File: config.mk
export PLATFORM = asap7
export DESIGN_NAME = rob_commit_flat
export DESIGN_NICKNAME = d
export VERILOG_FILES = /design/src/rtl/rob_commit_pkg.sv /design/src/rtl/rob_commit_if.sv /design/src/rtl/rob_commit.sv /design/src/flat_wrapper.sv
export SDC_FILE = /design/constraint.sdc
export NUM_CORES = 1
export LEC_CHECK = 0
export ABC_AREA = 1
export BUFFER_PORTS_ARGS = -buffer_cell BUFx2_ASAP7_75t_R
export CORE_UTILIZATION = 60
export CORNER = TC
export CTS_CLUSTER_SIZE = 12
export DETAILED_ROUTE_END_ITERATION = 10
export GPL_ROUTABILITY_DRIVEN = 0
export PLACE_DENSITY = 0.88
export SYNTH_ARGS = -nofsm -noshare
export SYNTH_HDL_FRONTEND = slang
export SYNTH_SLANG_ARGS = --single-unit
export TNS_END_PERCENT = 1
File: constraint.sdc
# times in ps, capacitances in fF
create_clock -name clk -period 611 [get_ports clk]
set_clock_uncertainty 15 [all_clocks]
set_input_delay 91.65 -clock clk [delete_from_list [all_inputs] [get_ports clk]]
set_output_delay 91.65 -clock clk [all_outputs]
set_load 10 [all_outputs]
File: src/rtl/rob_commit_pkg.sv
// rob_commit_pkg: shared types and constants for the ROB retirement stage.
//   ROB_DEPTH / PHYS_REGS size the head index and physical register tags;
//   rob_pkt_t is the ROB head entry, rvfi_pkt_t the retirement record,
//   commit_state_t the retirement FSM state.
package rob_commit_pkg;

  localparam int ROB_DEPTH = 64;
  localparam int PHYS_REGS = 64;
  localparam int PREG_W    = $clog2(PHYS_REGS);
  localparam int ROB_IDX_W = $clog2(ROB_DEPTH);

  typedef struct packed {
    logic [31:0] pc_rdata;
    logic [31:0] insn;
    logic [4:0]  rd_addr;
    logic [31:0] rd_wdata;
  } rvfi_pkt_t;

  typedef struct packed {
    logic              done;
    logic              is_store;
    logic [4:0]        rd_arch;
    logic [PREG_W-1:0] pd;
    logic [PREG_W-1:0] pd_old;
    rvfi_pkt_t         rvfi_pkt;
  } rob_pkt_t;

  typedef enum logic [0:0] {
    IDLE    = 1'b0,
    ST_WAIT = 1'b1
  } commit_state_t;

  // x0 is hardwired: retiring into it neither remaps nor frees a register.
  function automatic logic writes_arch_reg(input rob_pkt_t p);
    return (p.rd_arch != 5'd0);
  endfunction

endpackage

File: src/rtl/rob_commit_if.sv
// rob_commit_if: bundle between the ROB head, the retirement stage, the
// retirement RAT, the free list, the store queue and the RVFI trace.
//   slave  : the retirement stage (consumes head entry / ack, drives the rest)
//   master : the surrounding pipeline (drives head entry / ack)
//   mon    : passive observer, all inputs
interface rob_commit_if;
  import rob_commit_pkg::*;

  rob_pkt_t             rob_top_pkt;
  logic                 rob_empty;
  logic [ROB_IDX_W-1:0] rob_head;
  logic                 commit_ren;
  logic                 rrat_wen;
  logic [4:0]           rrat_arch;
  logic [PREG_W-1:0]    rrat_preg;
  logic                 fl_push;
  logic [PREG_W-1:0]    fl_preg;
  logic                 sq_commit_req;
  logic                 sq_commit_ack;
  logic                 rvfi_valid;
  logic [63:0]          rvfi_order;
  rvfi_pkt_t            rvfi_out;

  modport slave (
    input  rob_top_pkt, rob_empty, rob_head, sq_commit_ack,
    output commit_ren, rrat_wen, rrat_arch, rrat_preg, fl_push, fl_preg,
           sq_commit_req, rvfi_valid, rvfi_order, rvfi_out
  );

  modport master (
    output rob_top_pkt, rob_empty, rob_head, sq_commit_ack,
    input  commit_ren, rrat_wen, rrat_arch, rrat_preg, fl_push, fl_preg,
           sq_commit_req, rvfi_valid, rvfi_order, rvfi_out
  );

  modport mon (
    input rob_top_pkt, rob_empty, rob_head, sq_commit_ack,
          commit_ren, rrat_wen, rrat_arch, rrat_preg, fl_push, fl_preg,
          sq_commit_req, rvfi_valid, rvfi_order, rvfi_out
  );
endinterface

File: src/rtl/rob_commit.sv
// rob_commit: in-order retirement at the ROB head.
//   clk, rst : clock; asynchronous active-low reset
//   bus      : rob_commit_if.slave
//     in : rob_top_pkt, rob_empty, rob_head (trace only), sq_commit_ack
//     out: commit_ren, rrat_wen/arch/preg, fl_push/preg (combinational),
//          sq_commit_req, rvfi_valid/order/out (registered)
// Non-stores retire the cycle they are done at the head. Stores first park
// in ST_WAIT holding sq_commit_req until the store queue acks, and retire in
// the ack cycle. Mispredict flushes never touch the head, so none are seen here.
module rob_commit
  import rob_commit_pkg::*;
(
  input logic         clk,
  input logic         rst,
  rob_commit_if.slave bus
);

  commit_state_t state_q, state_d;
  logic          sq_req_q, sq_req_d;
  logic          rvfi_valid_q;
  logic [63:0]   rvfi_order_q;
  logic [63:0]   order_cnt_q;
  rvfi_pkt_t     rvfi_out_q;

  logic          head_ok_s;
  logic          commit_ren_s;
  logic          rrat_wen_s;

  // Retirement FSM next state and commit decision.
  always_comb begin
    state_d      = state_q;
    commit_ren_s = 1'b0;
    // rst gating keeps every combinational output low while reset is held.
    head_ok_s    = rst && !bus.rob_empty && bus.rob_top_pkt.done;
    case (state_q)
      IDLE: begin
        if (head_ok_s) begin
          if (bus.rob_top_pkt.is_store) begin
            state_d = ST_WAIT;
          end else begin
            commit_ren_s = 1'b1;
          end
        end else begin
          state_d = IDLE;
        end
      end
      ST_WAIT: begin
        if (rst && bus.sq_commit_ack && !bus.rob_empty) begin
          commit_ren_s = 1'b1;
          state_d      = IDLE;
        end else begin
          state_d = ST_WAIT;
        end
      end
      default: begin
        state_d = IDLE;
      end
    endcase
    // Request is a registered decode of the next state, so it is high for
    // exactly the cycles spent in ST_WAIT and drops on the edge after ack.
    sq_req_d   = (state_d == ST_WAIT);
    rrat_wen_s = commit_ren_s && writes_arch_reg(bus.rob_top_pkt);
  end

  // Combinational RAT / free-list side effects of a commit.
  always_comb begin
    bus.commit_ren = commit_ren_s;
    bus.rrat_wen   = rrat_wen_s;
    bus.fl_push    = rrat_wen_s;
    if (rst) begin
      bus.rrat_arch = bus.rob_top_pkt.rd_arch;
      bus.rrat_preg = bus.rob_top_pkt.pd;
      bus.fl_preg   = bus.rob_top_pkt.pd_old;
    end else begin
      bus.rrat_arch = 5'd0;
      bus.rrat_preg = {PREG_W{1'b0}};
      bus.fl_preg   = {PREG_W{1'b0}};
    end
  end

  // FSM state and store-commit request registers.
  always_ff @(posedge clk or negedge rst) begin
    if (!rst) begin
      state_q  <= IDLE;
      sq_req_q <= 1'b0;
    end else begin
      state_q  <= state_d;
      sq_req_q <= sq_req_d;
    end
  end

  // RVFI record stage and 64-bit retirement counter (wraps naturally).
  always_ff @(posedge clk or negedge rst) begin
    if (!rst) begin
      rvfi_valid_q <= 1'b0;
      rvfi_order_q <= 64'd0;
      order_cnt_q  <= 64'd0;
      rvfi_out_q   <= '0;
    end else begin
      rvfi_valid_q <= commit_ren_s;
      if (commit_ren_s) begin
        rvfi_out_q   <= bus.rob_top_pkt.rvfi_pkt;
        rvfi_order_q <= order_cnt_q;
        order_cnt_q  <= order_cnt_q + 64'd1;
      end else begin
        rvfi_out_q   <= rvfi_out_q;
        rvfi_order_q <= rvfi_order_q;
        order_cnt_q  <= order_cnt_q;
      end
    end
  end

  assign bus.sq_commit_req = sq_req_q;
  assign bus.rvfi_valid    = rvfi_valid_q;
  assign bus.rvfi_order    = rvfi_order_q;
  assign bus.rvfi_out      = rvfi_out_q;

endmodule

File: src/flat_wrapper.sv
// flat-port wrapper written by rule: the top's interface ports become plain ports
module rob_commit_flat import rob_commit_pkg::*;
  (clk, rst, bus_rob_top_pkt, bus_rob_empty, bus_rob_head, bus_sq_commit_ack, bus_commit_ren, bus_rrat_wen, bus_rrat_arch, bus_rrat_preg, bus_fl_push, bus_fl_preg, bus_sq_commit_req, bus_rvfi_valid, bus_rvfi_order, bus_rvfi_out);
  rob_commit_if bus_i ();
  input logic clk;
  input logic rst;
  input wire logic [$bits(bus_i.rob_top_pkt)-1:0] bus_rob_top_pkt;
  input wire logic [$bits(bus_i.rob_empty)-1:0] bus_rob_empty;
  input wire logic [$bits(bus_i.rob_head)-1:0] bus_rob_head;
  input wire logic [$bits(bus_i.sq_commit_ack)-1:0] bus_sq_commit_ack;
  output wire logic [$bits(bus_i.commit_ren)-1:0] bus_commit_ren;
  output wire logic [$bits(bus_i.rrat_wen)-1:0] bus_rrat_wen;
  output wire logic [$bits(bus_i.rrat_arch)-1:0] bus_rrat_arch;
  output wire logic [$bits(bus_i.rrat_preg)-1:0] bus_rrat_preg;
  output wire logic [$bits(bus_i.fl_push)-1:0] bus_fl_push;
  output wire logic [$bits(bus_i.fl_preg)-1:0] bus_fl_preg;
  output wire logic [$bits(bus_i.sq_commit_req)-1:0] bus_sq_commit_req;
  output wire logic [$bits(bus_i.rvfi_valid)-1:0] bus_rvfi_valid;
  output wire logic [$bits(bus_i.rvfi_order)-1:0] bus_rvfi_order;
  output wire logic [$bits(bus_i.rvfi_out)-1:0] bus_rvfi_out;
  assign bus_i.rob_top_pkt = bus_rob_top_pkt;
  assign bus_i.rob_empty = bus_rob_empty;
  assign bus_i.rob_head = bus_rob_head;
  assign bus_i.sq_commit_ack = bus_sq_commit_ack;
  assign bus_commit_ren = bus_i.commit_ren;
  assign bus_rrat_wen = bus_i.rrat_wen;
  assign bus_rrat_arch = bus_i.rrat_arch;
  assign bus_rrat_preg = bus_i.rrat_preg;
  assign bus_fl_push = bus_i.fl_push;
  assign bus_fl_preg = bus_i.fl_preg;
  assign bus_sq_commit_req = bus_i.sq_commit_req;
  assign bus_rvfi_valid = bus_i.rvfi_valid;
  assign bus_rvfi_order = bus_i.rvfi_order;
  assign bus_rvfi_out = bus_i.rvfi_out;
  rob_commit u_core (.clk(clk), .rst(rst), .bus(bus_i));
endmodule
== Yosys cells after proc, flatten, opt, wreduce, memory -nomap -nowiden ==
Cells that the tools add are included.

* Register bits: 231
* Input bits: 130
* Output and inout port bits: 187
* Logic and storage cells: 28

* Add/subtract/negate cells: 1
* Muxes and demuxes: 11
* Bitwise gates (word level): 1
* Reduce and logical (&&, ||, !) cells: 7

{| class="wikitable"
|+ Operator list
! cell !! number
|-
| adder 64 x 1 -> 64 bit, second input constant || 1
|-
| two-way mux 6 bit || 2
|-
| two-way mux 1 bit || 6
|-
| logical AND 1 bit || 5
|-
| two-way mux 5 bit || 1
|-
| nonzero test 5 bit || 1
|-
| case mux 1 bit (2 select lines) || 2
|-
| zero test 1 bit || 1
|-
| inverter 1 bit || 1
|}

== Depth between registers and ports, before layout ==
Gate-level depths: netlist of run 1.

* Word-level depth: 6
* Depth in mapped cells: 11
* Gate-level depth less buffers: 9

== Worst setup path after synthesis of run 1 ==
No wires, ideal clock.

* Path type: in2out
* Start: input port rst
* End: output port bus_rrat_wen
* Arrival time: 337.7 ps
* Data required time: 504.4 ps
* Setup slack: 166.6 ps
* Cell stages on the path: 10
* Path buffers: 3
* Cell sequence: BUFx6f -> INVx2 -> NOR2x1 -> NAND2x1 -> NAND2x1 -> NAND2x2 -> INVx3 -> BUFx6f -> AND2x2 -> BUFx2

* Word-level cells in the longest chain between the ends: 5
* Elaborated cells between the ends (all ways): 8
* Those cells by class: mux: 3; reduce/logical: 5

{| class="wikitable"
|+ RTL lines
! item !! line !! source
|-
| from (decl) || flat_wrapper.sv:6 || <nowiki>input logic rst;</nowiki>
|-
| logical AND 1 bit, on equally long branches (2 in a row) || rob_commit.sv:48, rob_commit.sv:34 ||
|-
| two-way mux 1 bit, on equally long branches || rob_commit.sv:48, rob_commit.sv:37 ||
|-
| case mux 1 bit (2 select lines) * || rob_commit.sv:35 || <nowiki>case (state_q)</nowiki>
|-
| via bus_commit_ren || flat_wrapper.sv:11 || <nowiki>output wire logic [$bits(bus_i.commit_ren)-1:0] bus_commit_ren;</nowiki>
|-
| logical AND 1 bit * || rob_commit.sv:62 || <nowiki>rrat_wen_s = commit_ren_s && writes_arch_reg(bus.rob_top_pkt);</nowiki>
|-
| to (decl) || flat_wrapper.sv:12 || <nowiki>output wire logic [$bits(bus_i.rrat_wen)-1:0] bus_rrat_wen;</nowiki>
|}

Mark *: on every way through the listed nets, which the timed path passes. The rest lies on a longest branch.

== Final worst setup path of run 1 ==
* Start: input port rst
* End: output port bus_fl_push

* Word-level cells in the longest chain between the ends: 5
* Elaborated cells between the ends (all ways): 8
* Those cells by class: mux: 3; reduce/logical: 5

{| class="wikitable"
|+ RTL lines
! item !! line !! source
|-
| logical AND 1 bit, on equally long branches (2 in a row) || rob_commit.sv:48, rob_commit.sv:34 ||
|-
| two-way mux 1 bit, on equally long branches || rob_commit.sv:48, rob_commit.sv:37 ||
|-
| case mux 1 bit (2 select lines) * || rob_commit.sv:35 ||
|-
| logical AND 1 bit * || rob_commit.sv:62 ||
|-
| to (decl) || flat_wrapper.sv:15 || <nowiki>output wire logic [$bits(bus_i.fl_push)-1:0] bus_fl_push;</nowiki>
|}

Every way passes the cells marked *; elsewhere a longest branch is shown, timed or not.

==> results of run 1 <==
## path summary, 6_finish.rpt
| kind | to | slack, ps | cells after the start |
|---|---|---|---|
| worst min-delay path | u_core.state_q | 6 | 2 |
| worst max register to register | u_core.bus.rvfi_order[2] | 203 | 7 |
| min in group asynchronous | u_core.bus.rvfi_out[15] | 16 | 3 |
| worst max-delay path | bus_fl_push | 111 | 11 |
| max in group asynchronous | u_core.bus.rvfi_out[65] | 379 | 4 |
| worst min register to register | u_core.bus.rvfi_order[58] | 54 | 2 |
## logic make-up after synthesis
group / count (synthesis) / synth area share [%]
flops: 231 / 50.7
compound gates: 178 / 9.21
other cells: 1 / 0.0253
simple gates: 501 / 27.3
buf+inv: 260 / 7.91
xor+xnor: 53 / 4.92
## cell usage after synthesis (2+ instances only)
library cell,n
OA21x2,2
BUFx4f,5
NOR3x1,6
XNOR2x2,14
XOR2x2,39
NOR2x1,204
INVx1,202
BUFx3,3
DFFASRHQNx1,231
NAND3x1,36
AND2x2,33
NAND2x1,112
BUFx6f,5
AOI21x1,3
AO21x1,166
NAND2x2,2
OAI21x1,5
BUFx2,43
AND3x1,104
## layout by cell type, fill, tap and decap left out, types with 3 or more instances in the layout
master | netlist | final
AND2x2 | 33 | 33
AND3x1 | 104 | 104
AO21x1 | 166 | 166
AOI21x1 | 3 | 3
BUFx2 | 43 | 319
BUFx3 | 3 | 6
BUFx4 | 0 | 3
BUFx6f | 5 | 6
BUFx8 | 0 | 27
DFFASRHQNx1 | 231 | 231
INVx1 | 202 | 202
NAND2x1 | 112 | 112
NAND3x1 | 36 | 36
NOR2x1 | 204 | 204
NOR3x1 | 6 | 6
OAI21x1 | 5 | 5
TIEHIx1 | 1 | 231
XNOR2x2 | 14 | 14
XOR2x2 | 39 | 39
## metal layers
layer  wire length (µm)  vias up  track usage, %
M1                    -     4573               -
M2                 1270     6530            29.9
M3                 1760     1088            24.5
M4                  562      184            3.93
M5                  159        0            3.00
M6                    0        0               0
M7                    0        -               0
## through the flow
stage	utilization (%)	setup WS, ps	instance area [µm²]
4_1_cts	74.9	128	212
3_3_place_gp	72.7	127	206
3_5_place_dp	72.7	120	206
5_1_grt	74.9	93.1	212
2_1_floorplan	-	167	183
6_report	74.9	111	212
## power groups by stage
stage	combinational (µW)	sequential [µW]	clock, µW
detailed placement	1110	683	0
global placement	1100	680	0
finish	1110	673	331
floorplan	886	674	0
CTS	1110	673	334
global route	1140	679	348
## timing repair
item | in CTS | in global routing
hold endpoints to repair | 52 | 4
hold buffers | 1 | 1
setup buffers | 0 | 0
setup endpoints to repair | 0 | 0
## area by class of cell
| cell class | count | area (µm²) |
|---|---|---|
| well taps | 124 | 3.62 |
| clock inverters | 1 | 0.0729 |
| tie cells | 231 | 10.1 |
| inverters | 204 | 8.97 |
| clock buffers | 40 | 6.02 |
| flip-flops and latches | 231 | 87.6 |
| repair buffers | 323 | 24.1 |
| multi-input cells | 732 | 71.5 |
| fillers | 1394 | 71.0 |
## registers in the layout, summed over array words and instances (netlist names)
name,count
u_core.bus.rvfi_order,64
u_core.order_cnt_q,64
u_core.bus.rvfi_out,101
u_core.bus.rvfi_valid,1
u_core.state_q,1
==> flow_summary.ini, run 1 <==
[power_and_ir_drop]
power.share.clock_pct = 15.7
power_uw = 2120
power-per-cell-area_mw_per_mm2 = 9980
power.switching_uw = 1030
internal_power_uw = 1090
comb_power_share_pct = 52.5
leakage_uw = 0.148
swShare_pct = 48.6
vdd_drop_max_uv = 4680
seqPwrFrac_pct = 31.8

[setup_path]
start_kind = input pin
cp_top_family = buffers and inverters
path_buf_inv = 6
cpMaxStageDelayCell = NAND2x2
cp-end-kind = output pin
path_max_fanout = 74
crit_path_max_incr_delay_ps = 55
startpoint = rst
r2r_start = u_core.state_q
crit_required_ps = 504
cp_common_cell = BUFx2
cp.arrival_ps = 394
worstPathCellList = BUFx2, BUFx2, BUFx6f, INVx2, NOR2x1, NAND2x1, NAND2x1, NAND2x2, INVx3, AND2x2, BUFx2
crit_type = in2out

[job]
cap_violations = 0

[cells_and_area]
drive_gt1_share_pct = 26.0
instances_no_fill = 1886
final_nets = 1880
antennaDiodeCount = 0
syn2layout_area_growth_pct = 22.6

[clock_tree]
htreeDepth = 1
cts_resized = 0
path_clk_slew_ps = 15
cts.root.buffer_cell = BUFx4
clk_latency_ps = 98
clockBufferDepth = 3
cts_buffers = 27
cts_tree = built
clock_sinks = 231

[synthesis]
ys_seq_area_share_pct = 50.7
synth_warnings = 1
synthTopCellsByArea = DFFASRHQNx1 51%, NOR2x1 10%, AO21x1 8.4%, NAND2x1 5.7%, AND3x1 5.3%
syn_inst = 1224
postSynthAreaPerCell_um2 = 0.141
synth-seq-cells = 231
async_flop_share_pct = 100
synth.distinct_cells = 28
synth_top_area_share_pct = 50.7
synth_top_cell_by_area = DFFASRHQNx1
ys.flop_type = DFFASRHQNx1
syn_area_um2 = 173

[global_routing]
grt_pass1_wl_mm = 5.87
grt_usage_pct = 12.4
grt_max_degree = 103
grt_pass1_vias = 11200
grt-ovfl-total = 0

[run_status]
outcome = finished, final reports clean

[route]
wirelength_mm = 3.76
ant_nets = 0
avgViaCountPerCell = 6.56
wl_per_cell_um = 1.99
vias = 12400
drt-initial-drc-count = 323
remaining_drc_errors = 0
dr.pass1.iters = 4

[sta]
finalCritPeriodShare_pct = 81.9
tns_ps = 0
rsz0062_at_grt = false
fmax_ghz = 2.00
drv_slew = 0
finalSetupViolCount = 0
holdWs_ps = 6.18
relSlewSlack_pct = 13.3
finalHoldViolCount = 0
tightestPinTransition_ps = 277
fin_crit_ps = 500

[floorplanning]
start_util_pct = 61.1
core_area_um2 = 283
die_x_um = 19.0
rows = 62
num_io_pins = 317
die-area_um2 = 360
die_y_um = 19.0

[hold_path]
hold_path_class = in2reg
min-delay-start = bus_rob_top_pkt[119]

[placement]
hpwl_mm = 2.83
portBuffers = 310
dp.cells = 1843
No activity file was read; power rests on OpenSTA's default activity.
==> inputs of run 2 (changes only) <==
CORE_UTILIZATION = 50   (was 60)
PLACE_DENSITY = 0.79   (was 0.88)
clock period = 430 ps   (was 611 ps; I/O delays follow)
==> flow_summary.ini, run 2 (synthesized netlist as in run 1, its figures left out) <==
[clock_tree]
cts_buffers = 28
cts_resized = 0
clock_sinks = 231
path_clk_slew_ps = 15
clockBufferDepth = 3
clk_latency_ps = 100
cts_setup_buffers = 0
cts_tree = built
htreeDepth = 1
cts.root.buffer_cell = BUFx4
cts_hold_buf = 197

[power_and_ir_drop]
internal_power_uw = 1630
swShare_pct = 47.9
comb_power_share_pct = 52.1
leakage_uw = 0.165
power-per-cell-area_mw_per_mm2 = 13700
power.share.clock_pct = 17.1
power.switching_uw = 1490
power_uw = 3120
vdd_drop_max_uv = 4710
seqPwrFrac_pct = 30.7

[placement]
hpwl_mm = 2.80
portBuffers = 310

[cells_and_area]
final_util_pct = 67.2
largest_register_ffs = 101
syn2layout_area_growth_pct = 32.2
num-fill-cells = 1552
antennaDiodeCount = 0
final_nets = 2083
final_cell_mix = 520 x BUFx2, 231 x DFFASRHQNx1, 231 x TIEHIx1
drive_gt1_share_pct = 33.8
final_common_cell = BUFx2

[sta]
rsz0062_at_grt = false
tns_ps = 0
fmax_ghz = 2.52
tightestPinTransition_ps = 339
drv_slew = 54
finalCritPeriodShare_pct = 92.3
relSlewSlack_pct = -5.93
fin_crit_ps = 397
finalHoldViolCount = 0
holdWs_ps = 5.60
finalSetupViolCount = 0

[setup_path]
cpMaxStageDelayCell = DFFASRHQNx1
r2r_end = u_core.bus.rvfi_out[39]
regToRegSetupSlack_ps = 84
cp_common_cell = AND2x2
path_buf_inv = 2
path_max_fanout = 4
cp.arrival_ps = 318
crit_required_ps = 351
cp_top_family = simple AND/OR/NAND/NOR gates
cp-end-kind = output pin
r2r_start = u_core.state_q
worstPathCellList = AND2x2, AOI21x1, NAND2x2, INVx3, AND2x2, BUFx2
r2r_cells = 5
crit_type = reg2out
crit_path_max_incr_delay_ps = 67
start_kind = flip-flop

[floorplanning]
die_x_um = 20.6
num_io_pins = 317
die_y_um = 20.6
die-area_um2 = 424
core_area_um2 = 340
start_util_pct = 50.8
rows = 68

[global_routing]
grt_pass1_wl_mm = 6.47
grt_pass1_vias = 12300
grt-ovfl-total = 0
grt_usage_pct = 11.6
grt_max_degree = 118

[route]
drt-initial-drc-count = 294
dr.pass1.iters = 4
vias = 13600
ant_nets = 0
avgViaCountPerCell = 6.47
wl_per_cell_um = 1.99
wirelength_mm = 4.19
remaining_drc_errors = 0

[hold_path]
holdPathEnd = u_core.state_q
min-delay-start = bus_rob_empty
hold_path_class = in2reg
hold_depth = 4

[job]
cap_violations = 0

[run_status]
violations = slew limit
outcome = finished, violations left
-- run 2: cell count changes in the layout (fill, tap and decap cells not counted), sizes merged --
cell,change
BUF,+209
INV,-1
-- run 2: how the worst max path moves through the flow --
stage / from / to / slack [ps] / cells after the start
floorplan: u_core.state_q / bus_rrat_wen / 21 / 7
global placement: u_core.order_cnt_q[0] / u_core.order_cnt_q[63] / 101 / 8
detailed placement: u_core.order_cnt_q[0] / u_core.order_cnt_q[63] / 98 / 8
CTS: u_core.state_q / bus_fl_push / 28 / 6
global route: u_core.state_q / bus_fl_push / 15 / 6
finish: u_core.state_q / bus_fl_push / 33 / 6
-- run 2: final cells by class --
class	count	area, µm²	area share, %
well taps	136	3.97	1.74
multi-input cells	732	71.5	31.3
inverters	204	8.97	3.92
repair buffers	525	39.1	17.1
clock buffers	47	7.30	3.20
flip-flops and latches	231	87.6	38.3
tie cells	231	10.1	4.42
-- run 2: worst reg2reg max path: cells and delay by family (launching register included) --
family / cells / stage delay, ps
flops: 1 / 67
compound gates: 2 / 43
simple gates: 2 / 154
buf+inv: 1 / 42
-- run 2: through the flow --
stage | setup WS, ps | area, µm² | instances
detailed placement | 97.6 | 206 | 1856
floorplan | 20.5 | 183 | 1454
CTS | 28.4 | 228 | 2100
finish | 33.0 | 229 | 2106
global route | 15.3 | 229 | 2106
global placement | 101 | 206 | 1856
-- run 2: power groups by stage --
stage          logic (µW)  registers (µW)  clock network [µW]
2_1_floorplan        1260             958                   0
3_3_place_gp         1570             966                   0
3_5_place_dp         1570             970                   0
4_1_cts              1610             957                 542
5_1_grt              1670             968                 561
6_report             1630             960                 535
-- run 2: routing by layer --
metal | part of all wire, % | vias to the layer above | track usage (%) | routed length (µm)
M1 | - | 4984 | - | -
M2 | 33 | 7257 | 26.7 | 1380
M3 | 49 | 1196 | 23.3 | 2040
M4 | 14 | 189 | 3.93 | 601
M5 | 4.1 | 2 | 2.89 | 173
M6 | 0 | 2 | 0 | 0
M7 | 0 | - | 0 | 0
